--- config.mk ---
export PLATFORM = asap7
export DESIGN_NAME = calc_arbiter_seq
export DESIGN_NICKNAME = d
export VERILOG_FILES = /design/src/rtl/calc_arbiter_seq.sv
export SDC_FILE = /design/constraint.sdc
export NUM_CORES = 1
export LEC_CHECK = 0
export ABC_AREA = 1
export ABC_CLOCK_PERIOD_IN_PS = 540
export BUFFER_PORTS_ARGS = -buffer_cell BUFx2_ASAP7_75t_R
export CAP_MARGIN = 20
export CORE_MARGIN = 2.5
export CORE_UTILIZATION = 28
export CORNER = BC
export DETAILED_ROUTE_END_ITERATION = 16
export GPL_TIMING_DRIVEN = 0
export HOLD_SLACK_MARGIN = 12.0
export PLACE_DENSITY = 0.44
export REMOVE_ABC_BUFFERS = 1
export SYNTH_ARGS = -nofsm -noshare
export SYNTH_HDL_FRONTEND = slang
export SYNTH_SLANG_ARGS = --single-unit
export TNS_END_PERCENT = 50
--- constraint.sdc ---
# times in ps, capacitances in fF
create_clock -name clk -period 540 [get_ports clk]
set_input_delay 0 -clock clk [delete_from_list [all_inputs] [get_ports clk]]
set_output_delay 0 -clock clk [all_outputs]
set_load 0.5 [all_outputs]
--- src/rtl/calc_arbiter_seq.sv ---
// Two-requester round-robin front end for a shared add/sub/mul/div unit with a multi-cycle restoring divider.
// Optional: define CALC_OP_COUNT_EN to add a saturating response-handshake counter on op_count.
module calc_arbiter_seq #(
  parameter int W = 8
) (
  input  logic           clk,
  input  logic           rst_n,
  input  logic [1:0]     req_valid,
  output logic [1:0]     req_ready,
  input  logic [2*W-1:0] req_a,
  input  logic [2*W-1:0] req_b,
  input  logic [5:0]     req_op,
  output logic           rsp_valid,
  input  logic           rsp_ready,
  output logic           rsp_id,
  output logic [2*W-1:0] rsp_result,
  output logic           rsp_err
`ifdef CALC_OP_COUNT_EN
  ,
  output logic [15:0]    op_count
`endif
);

  typedef enum logic [1:0] {IDLE, EXEC, DIV, RESP} state_t;
  localparam int CW = $clog2(W + 1);

  state_t        state;
  logic [W-1:0]  a_q, b_q, quo_q, rem_q;
  logic [2:0]    op_q;
  logic          id_q, last_grant;
  logic [CW-1:0] cnt_q;

  logic          grant_id;
  logic [W-1:0]  g_a, g_b;
  logic [2:0]    g_op;
  logic [W:0]    shifted, diff;
  logic          take;

  // Both valid: the one not served last wins; otherwise the single valid one.
  always_comb begin
    grant_id = 1'b0;
    if (req_valid == 2'b11)  grant_id = ~last_grant;
    else if (req_valid[1])   grant_id = 1'b1;
    g_a  = grant_id ? req_a[2*W-1:W] : req_a[W-1:0];
    g_b  = grant_id ? req_b[2*W-1:W] : req_b[W-1:0];
    g_op = grant_id ? req_op[5:3]    : req_op[2:0];
    req_ready = 2'b00;
    if (state == IDLE && req_valid[grant_id]) req_ready = grant_id ? 2'b10 : 2'b01;
  end

  // Restoring step: shift next dividend bit into the partial remainder.
  always_comb begin
    shifted = {rem_q, quo_q[W-1]};
    diff    = shifted - {1'b0, b_q};
    take    = (shifted >= {1'b0, b_q});
  end

  always_ff @(posedge clk or negedge rst_n) begin
    if (!rst_n) begin
      state      <= IDLE;
      a_q        <= '0;
      b_q        <= '0;
      op_q       <= '0;
      id_q       <= 1'b0;
      last_grant <= 1'b1;
      quo_q      <= '0;
      rem_q      <= '0;
      cnt_q      <= '0;
      rsp_valid  <= 1'b0;
      rsp_id     <= 1'b0;
      rsp_result <= '0;
      rsp_err    <= 1'b0;
    end else begin
      case (state)
        IDLE: if (|req_valid) begin
          a_q        <= g_a;
          b_q        <= g_b;
          op_q       <= g_op;
          id_q       <= grant_id;
          last_grant <= grant_id;
          quo_q      <= g_a;
          rem_q      <= '0;
          cnt_q      <= '0;
          state      <= (g_op == 3'd3 && g_b != '0) ? DIV : EXEC;
        end
        EXEC: begin
          rsp_err <= 1'b0;
          case (op_q)
            3'd0:    rsp_result <= {{(W-1){1'b0}}, {1'b0, a_q} + {1'b0, b_q}};
            3'd1:    rsp_result <= {{W{1'b0}}, a_q} - {{W{1'b0}}, b_q};
            3'd2:    rsp_result <= {{W{1'b0}}, a_q} * {{W{1'b0}}, b_q};
            3'd3: begin
              rsp_result <= '1;
              rsp_err    <= 1'b1;
            end
            default: begin
              rsp_result <= '0;
              rsp_err    <= 1'b1;
            end
          endcase
          rsp_id    <= id_q;
          rsp_valid <= 1'b1;
          state     <= RESP;
        end
        DIV: begin
          // W shift-subtract steps, then one cycle to publish the quotient.
          if (cnt_q == CW'(W)) begin
            rsp_result <= {{W{1'b0}}, quo_q};
            rsp_err    <= 1'b0;
            rsp_id     <= id_q;
            rsp_valid  <= 1'b1;
            state      <= RESP;
          end else begin
            rem_q <= take ? diff[W-1:0] : shifted[W-1:0];
            quo_q <= {quo_q[W-2:0], take};
            cnt_q <= cnt_q + 1'b1;
          end
        end
        RESP: if (rsp_ready) begin
          rsp_valid <= 1'b0;
          state     <= IDLE;
        end
        default: state <= IDLE;
      endcase
    end
  end

`ifdef CALC_OP_COUNT_EN
  always_ff @(posedge clk or negedge rst_n) begin
    if (!rst_n)                                                   op_count <= '0;
    else if (state == RESP && rsp_ready && op_count != 16'hFFFF)  op_count <= op_count + 16'd1;
  end
`endif

endmodule

# After elaboration in Yosys (flattened, before gate mapping)
# Cells that the tools add are included.
# totals
register_bits	62
inputBits	43
output_inout_bits	21
word_cells	84
# classes
add_sub_neg	4
n_mul	1
magnitude_cmp	2
n_eq_ne	13
n_mux	35
bitwise	1
n_reduce_logical	15
# op_table
operator	n
one-hot mux 16 bit (4 select lines)	1
2-to-1 mux 8 bit	7
one-hot mux 16 bit (2 select lines)	1
one-hot mux 8 bit (2 select lines)	2
multiplier 8 x 8 -> 16 bit	1
2-to-1 mux 16 bit	1
2-to-1 mux 2 bit	6
adder 8 x 8 -> 9 bit	1
equality test 3 x 2 -> 1 bit (second input constant)	3
>= comparator 9 x 8 -> 1 bit	1
2-to-1 mux 1 bit	9
AND reduction 3 bit	3
subtractor 8 x 8 -> 9 bit	1
2-to-1 mux 4 bit	2
one-hot mux 2 bit (4 select lines)	1
one-hot mux 4 bit (2 select lines)	1
nonzero test 8 bit	1
subtractor 8 bit	1
equality test 2 bit (second input constant)	3
!= test 2 bit (second input constant)	3
adder 4 x 1 -> 4 bit (second input constant)	1
equality test 4 bit (second input constant)	1
one-hot mux 1 bit (2 select lines)	2
AND reduction 2 bit	2
other kinds (14)	16

# Depth between registers and ports, before layout
# Gate-level depths: netlist of run 1.
# logic_depth
depth_word	8
ltp_mapped	22
depth_no_buf	21

# Least setup slack after synthesis of run 1
# No wires, ideal clock.
# synth_timing
kind	reg-to-reg
startpoint	reg b_q[4]
endpoint	reg rsp_result[15]
setup_time_ps	15.4
arrival_time_ps	459.1
required_time_ps	524.6
setup_slack_ps	65.5
stages_incl_launch_ff	22
n_path_buf	1
synth_period_minus_slack_ps	474.5
path_cell_list	DFFASRHQNx1 BUFx2 INVx1 NAND2x1 FAx1 FAx1 INVx1 XOR2x2 FAx1 FAx1 FAx1 INVx1 AND2x2 OA21x2 NAND2x1 AOI21x1 AOI21x1 OAI21x1 AOI21x1 OAI21x1 AOI21x1 OAI21x1
# synth_via
elab_chain_cells	3
elab_cells_between_ends	4
cone_classes	add/sub (1); mul (1); mux (2)
# synth_lines
element	line	rtl
start, declared	28	logic [W-1:0] a_q, b_q, quo_q, rem_q;
start signal, assigned	77	b_q <= g_b;
multiplier 8 x 8 -> 16 bit / subtractor 8 x 8 -> 9 bit (equally long branches)	91, 90	
one-hot mux 16 bit (4 select lines) (*)	88	case (op_q)
one-hot mux 16 bit (2 select lines) (*)	74	case (state)
end signal, assigned	89	3'd0: rsp_result <= {{(W-1){1'b0}}, {1'b0, a_q} + {1'b0, b_q}};
end signal, assigned	90	3'd1: rsp_result <= {{W{1'b0}}, a_q} - {{W{1'b0}}, b_q};
end signal, assigned	91	3'd2: rsp_result <= {{W{1'b0}}, a_q} * {{W{1'b0}}, b_q};
end, declared	16	output logic [2*W-1:0] rsp_result,
# Mark *: on every way between the ends. The rest lies on a longest branch, timed or not.
# A chain may end at the register's enable or synchronous reset.

# Worst setup path after layout of run 1
# layout_timing
startpoint	reg b_q[2]
endpoint	reg rsp_result[13]
# Same word-level chain as after synthesis.

==> results of run 1 <==
[layout make-up]
cell class	count	area [um^2]
multi-input cells	547	61.6
repair buffers	205	15.8
well taps	134	3.91
fillers	1777	216
clock buffers	10	1.15
flip-flops and latches	62	23.5
inverters	157	7.09
tie cells	62	2.71
clock inverters	6	0.525
[synth_stat cells (5+ instances only)]
library cell	instances	share of area (%)
NOR2x1	133	12
AO22x1	5	0.69
XNOR2x2	11	1.9
OAI21x1	32	3.9
OAI22x1	10	1.5
BUFx2	28	2.1
AOI21x1	35	4.3
DFFASRHQNx1	62	25
NAND2x1	46	4.2
AO21x1	85	7.8
INVx1	150	6.9
OA21x2	15	1.6
OA211x2	9	1.1
AO32x1	11	1.3
FAx1	43	9.2
XOR2x2	35	5.9
AND3x1	10	0.92
INVx2	5	0.31
AND2x2	29	2.7
AO221x1	14	2.1
[worst max-delay path, cell delays in order, from the launching register on]
cell         delay, ps
DFFASRHQNx1         75
INVx3               28
NAND2x1             20
FAx1                55
XNOR2x2             35
FAx1                45
FAx1                22
INVx1               12
FAx1                37
FAx1                31
INVx1               11
AND2x2              16
OA21x2              18
NAND2x1              8
AOI21x1             13
AOI21x1             10
OAI21x1             16
XNOR2x1             19
AOI21x1             10
OAI22x1             11
[flip-flops by register name (all words and copies together) (netlist names), 2 cells and up]
name and cells:
quo_q 8, b_q 8, a_q 8, state 2, rsp_result 16, rem_q 8
cnt_q 4, op_q 3
[path summary, 6_finish.rpt]
kind | startpoint | endpoint | slack, ps | cells after the start
worst min-delay path | req_op[3] | state[1]$_DFFE_PN0P_ | 14 | 7
max in group asynchronous | rst_n | last_grant$_DFFE_PN1P_ | 436 | 4
worst min register to register | rsp_result[12]$_DFFE_PN0P_ | rsp_result[12]$_DFFE_PN0P_ | 40 | 1
worst max-delay path | b_q[2]$_DFFE_PN0P_ | rsp_result[13]$_DFFE_PN0P_ | 24 | 19
min in group asynchronous | rst_n | rsp_err$_DFFE_PN0P_ | 17 | 4
worst max register to register | b_q[2]$_DFFE_PN0P_ | rsp_result[13]$_DFFE_PN0P_ | 24 | 19
[through the flow]
| step | util, % | cell area (um^2) | std cells | hold slack [ps] | setup WS [ps] |
|---|---|---|---|---|---|
| 5_1_grt | 35.0 | 116 | 1183 | 14.8 | 0.408 |
| 3_5_place_dp | 31.1 | 103 | 1025 | 27.6 | -5.70 |
| 4_1_cts | 34.0 | 113 | 1149 | 13.3 | 0.0302 |
| 3_3_place_gp | 31.1 | 103 | 1025 | 27.0 | -5.69 |
| 2_1_floorplan | - | 94.9 | 828 | -25.8 | 47.2 |
| 6_report | 35.0 | 116 | 1183 | 13.8 | 24.2 |
[routing by layer]
| layer | vias to the layer above | part of all wire [%] | GRT usage, % | routed length [um] |
|---|---|---|---|---|
| M6 | 0 | 0 | 0 | 0 |
| M5 | 0 | 2.4 | 1.10 | 57 |
| M3 | 273 | 47 | 10.3 | 1110 |
| M4 | 50 | 6.8 | 1.66 | 160 |
| M1 | 2876 | - | - | - |
| M7 | - | 0 | 0 | 0 |
| M2 | 4134 | 43 | 12.1 | 1020 |
[repair_timing]
action	CTS	global route
setup buffers	2	34
setup endpoints to repair	4	5
resized for setup	1	0
endpoints found under the hold margin	63	0
hold buffers	106	0
[cell families (layout without fill, tap and decap cells)]
family | Yosys count | in the layout | synth area share, %
buffers and inverters | 191 | 378 | 10.6
AO/OA/AOI/OAI | 219 | 219 | 24.9
other | 1 | 62 | 0.0459
flip-flops | 62 | 62 | 24.7
XOR/XNOR | 49 | 49 | 8.30
adder cells (fa/ha/maj) | 43 | 43 | 9.22
AND/OR/NAND/NOR | 236 | 236 | 22.3
==> impl_summary.md, run 1 <==
Critical path
The data arrival time of the critical path is 548 ps. The critical path launch point type is a flip-flop. The worst setup path is captured at a flip-flop. At the worst endpoint, the required time is 572 ps. Of all nets on the critical path, the largest fanout is 9. The critical path is of the reg2reg type.

Floorplan
The core outline area is 332 um^2. The initial core utilization is 28.7%. The die width is 23.4 um. For this design the top-level I/O count stands at 64. The standard-cell row count is 67. The vertical extent of the die is 23.4 um. The floorplan step defined a die boundary enclosing 550 um^2.

Drt
In the routed layout, each cell is associated on average with a via count of 6.20. Wires add up to 2.35 mm. Once detail routing completed, the nets flagged for antenna violations numbered 0. In the routed design, unresolved DRC markers number 0. The detailed router finished its first iteration with 180 violations.

The number of vias in the routed layout is 7333. The pre-antenna-repair detailed-routing pass consisted of 4 iterations. The mean routed wirelength per cell is 1.99 um.

Synthesis
The synthesized netlist occupies a cell area of 95.2 um^2. The leading register cell type out of synthesis is DFFASRHQNx1. In this run, distinct cell masters in the synthesized netlist total 36. Sequential elements use 24.7% of the synthesized area. The total of flip-flops plus latches after synthesis is 62.

The fraction of synthesis flops using an asynchronous set or reset pin is 100%. The number of warnings printed during yosys synthesis is 1. Counting every instance in the synthesized netlist gives 801. The average cell area after synthesis is 0.119 um^2.

Timing
The final number of max-transition violations is 0. At the pin with the least slew margin, the transition time is 221 ps. The maximum clock skew at final layout is 4.83 ps.

Setup violations remaining at the end of the flow were counted as 0. The aggregate negative setup slack is 0 ps. Setup repair after global routing left no endpoint under its margin. The worst pin sits at a relative slew slack of 31.1%.

The highest attainable clock frequency is 1.94 GHz. The hold violation total from the final report came to 0. The worst path uses 95.5% of the clock period. The worst path in the final design needs a cycle of 516 ps, including I/O delays and setup.

Finish
The antenna diode count is 0. The signed area change from the synthesized netlist to the final layout is 22.0%. The library cells used most frequently in the layout, excluding fill and tap cells, are 169 x BUFx2, 149 x INVx1, 133 x NOR2x1. The final layout contains 1130 nets. Leaving out fill and tap cells, the most frequent cell in the layout is BUFx2. In the final layout, the share of cells above drive strength 1 is 32.1%.

CTS
The H-tree generated during clock tree synthesis spans 3 levels. TritonCTS built the clock tree. No sink is reached through more buffers than the 2 on the longest clock path. In this run, CTS created clock tree buffers numbering 9.

Counting every sink on the clock net gives 62. The clock reaches the later pin of the worst-skew pair after 50 ps. Clock-pin slew was measured on the worst setup and hold paths at 19 ps. The root buffer cell is BUFx4.

Flow run
The tool flagged a number of max-cap violations equal to 0.

Global route
The number of global-route vias before repair is 7005. The first global-routing pass estimated 3.67 mm of wire. The pin count of the biggest net entering global routing is 52. The all-layer global routing usage is 5.18%.

The total grt overflow is 0.

Min path
The tightest min-delay check is of the in2reg type.

Placement
The HPWL after detailed placement is 1.85 mm. The number of buffer cells added on primary ports is 63. Routability-driven placement finished with a final weighted congestion of 0.539.

Status
The flow ran to the end, and the final reports show no timing, DRC or antenna violations.
Power of run 1 is left out: the tool's default activity adds up to more than one toggle a clock period on the data nets, which glitch-free logic cannot reach.
==> inputs of run 2 (changes only) <==
Settings changed: PLACE_DENSITY 0.44 to 0.46.
==> run 2 against run 1 <==
Net effect:
- clock-buffer cell count stayed put
- clock skew decreased by 0.49 ps
- core utilization barely moved
- first-iteration DRC count decreased by 10%
- final area decreased by 0.13%
- sequential share of layout area barely moved
- via count fell by 0.85%
- critical path depth stayed put
- non-clock buffer count down 1
- largest cell class unchanged
- global-route usage about the same
- die area unchanged
- routed wire length is 1.8% lower
==> impl_summary.md, run 2 (same netlist as run 1, synthesis figures left out) <==
Status
The flow ran to the end, and the final reports show no timing, DRC or antenna violations.

CTS
The TritonCTS sink count is 62 (unchanged). The clock slew at the register clock pins of the worst setup and hold paths came to 18 ps (about the same). The maximum level of the CTS H-tree came to 3 (unchanged). The TritonCTS clock tree is built. The root buffer cell chosen for the clock tree is BUFx4. The number of buffers created by CTS came to 9 (unchanged). The clock tree buffer depth is 2 (unchanged). The insertion delay to the later sink of the worst-skew pair is 50 ps (about the same).

Drt
The starting DRC count in detailed routing was 162 (-10%). The wire length after detailed routing is 2.31 mm (-1.8%). The routed length on M3 was 1.08 mm (-3.1%). The number of iterations in the first detailed-routing pass is 4 (unchanged).

The number of DRC violations after detailed routing came to 0 (unchanged). The uppermost signal routing layer after detailed routing is M5. The M2 wire length is 1.02 mm (about the same). The number of nets with antenna violations after routing is 0 (unchanged).

The mean routed wirelength per cell is 1.95 um (-1.7%). The length of routed M4 wiring is 161 um (+0.63%). The number of vias in the routed layout is 7271 (-0.85%). The post-detailed-route via-to-cell ratio is 6.15 (-0.76%).

Timing
The maximum clock skew at final layout is 4.35 ps (-0.487 ps). The final-report setup violation count was 0 (unchanged). The hold violation total from the final report came to 0 (unchanged). The highest attainable clock frequency was 1.96 GHz (+1.0%).

The share of the cycle needed by the critical path after routing is 94.6% (-0.94 points). The headroom to the max-slew limit came to 31.7% (+0.62 points). The actual transition at the worst max-transition pin is 219 ps (-1.98 ps). The minimum clock period is 511 ps (-5.10 ps). Setup repair after global routing left no endpoint under its margin. The final number of max-transition violations is 0 (unchanged).

Critical path
The worst setup path is launched from a flip-flop. The largest fanout on the critical path is 9 (unchanged). The data arrival time of the critical path is 543 ps (-4 ps). The type of the worst setup path is reg2reg. The category of the worst setup path capture point is a flip-flop. The required time at the endpoint of the critical path is 573 ps (about the same).

Placement
The HPWL after detailed placement came to 1.81 mm (-2.0%). The number of buffer cells added on primary ports came to 63 (unchanged). The area of placed instances is 103 um^2 (unchanged). The placer congestion estimate is 0.545 (+1.1%).

Global route
The first-pass GRT wire length was 3.68 mm (+0.27%). The pin count of the biggest net entering global routing is 50 (-3.8%). The all-layer global routing usage is 5.15% (-0.030 points). The total grt overflow is 0 (unchanged). The number of global-route vias before repair is 6790 (-3.1%).

Finish
The count of fill cells added during filler insertion is 1745 (-1.8%). The register cell area after layout is 23.5 um^2 (unchanged). The leading cell type in the layout, fill and taps excluded is BUFx2. The antenna diode count came to 0 (unchanged). The area of combinational cells with multiple inputs is 61.6 um^2 (unchanged). Leaving out fill and tap cells, the most frequent cells in the layout are 170 x BUFx2, 149 x INVx1, 133 x NOR2x1. The number of flip-flops under the largest register name is 16 (unchanged). Compared with the post-synthesis result, the final layout area differs by 21.9%. The post-route standard cell area excluding fillers is 116 um^2 (-0.13%). The ratio of cells with drive above 1 in the final layout came to 32.1% (-0.065 points). The count of nets after finishing is 1129 (-0.088%). The register with the highest flop count is rsp_result.

Floorplan
The die outline area is 550 um^2 (unchanged). The standard-cell row count is 67 (unchanged). The core outline area is 332 um^2 (unchanged).

The vertical extent of the die was 23.4 um (unchanged). The die width is 23.4 um (unchanged). The total I/O pin count is 64 (unchanged). The initial core utilization is 28.7% (unchanged).

Min path
The min-delay analysis places its worst path in the category in2async.

Flow run
The number of max-cap violations is 0 (unchanged).
[run 2: changes by cell type in the layout (fill, tap and decap cells not counted), sizes merged]
cell / previous run / this run
BUF: 215 / 214
[run 2: final timing paths]
check | from | to | slack [ps] | cells past startpoint
setup / recovery | b_q[2]$_DFFE_PN0P_ | rsp_result[13]$_DFFE_PN0P_ | 29 | 19
hold / removal | rst_n | rsp_result[13]$_DFFE_PN0P_ | 10 | 4
setup reg to reg | b_q[2]$_DFFE_PN0P_ | rsp_result[13]$_DFFE_PN0P_ | 29 | 19
hold reg to reg | rsp_result[13]$_DFFE_PN0P_ | rsp_result[13]$_DFFE_PN0P_ | 40 | 1
max in group asynchronous | rst_n | last_grant$_DFFE_PN1P_ | 437 | 4
min in group clk | req_a[10] | a_q[2]$_DFFE_PN0P_ | 13 | 5
[run 2: worst max-delay path, stage by stage (launching register included)]
cell and delay (ps):
DFFASRHQNx1 75, INVx3 28, NAND2x1 20, FAx1 55, XNOR2x2 34, FAx1 45
FAx1 23, INVx1 12, FAx1 36, FAx1 31, INVx1 11, AND2x2 16
OA21x2 17, NAND2x1 8, AOI21x1 13, AOI21x1 10, OAI21x1 16, XNOR2x1 20
AOI21x1 10, OAI22x1 11
[run 2: through the flow]
step | hold WS (ps) | utilization (%) | instances | setup TNS, ps | worst slack, ps
floorplan | -25.8 | - | 828 | 0 | 47.2
global placement | 26.7 | 31.1 | 1025 | -6.52 | -2.60
detailed placement | 27.0 | 31.1 | 1025 | -7.62 | -3.17
CTS | 12.6 | 34.0 | 1150 | 0 | 0.953
global route | 12.5 | 35.0 | 1182 | 0 | 2.06
finish | 10.3 | 35.0 | 1182 | 0 | 29.3
[run 2: routing by layer]
layer,track usage [%],vias to the layer above
M7,0,-
M6,0,0
M5,0.882,0
M4,1.76,39
M3,10.0,273
M2,12.3,4087
M1,-,2872
[run 2: repair_timing]
item,in CTS,in global routing
hold endpoints to repair,67,0
resized for setup,1,0
setup buffers,2,32
hold buffers,107,0
setup endpoints to repair,3,5
pin swaps,0,1
[run 2: cell type report]
cell class                 count  share of cell area [%]
timing repair buffer         204                    13.4
sequential                    62                    20.2
inverter                     157                    6.10
clock buffer                  10                   0.992
tie                           62                    2.34
multi-input combinational    547                    53.1
tap                          134                    3.37
clock inverter                 6                   0.465
Power of run 2 is left out for the same reason.
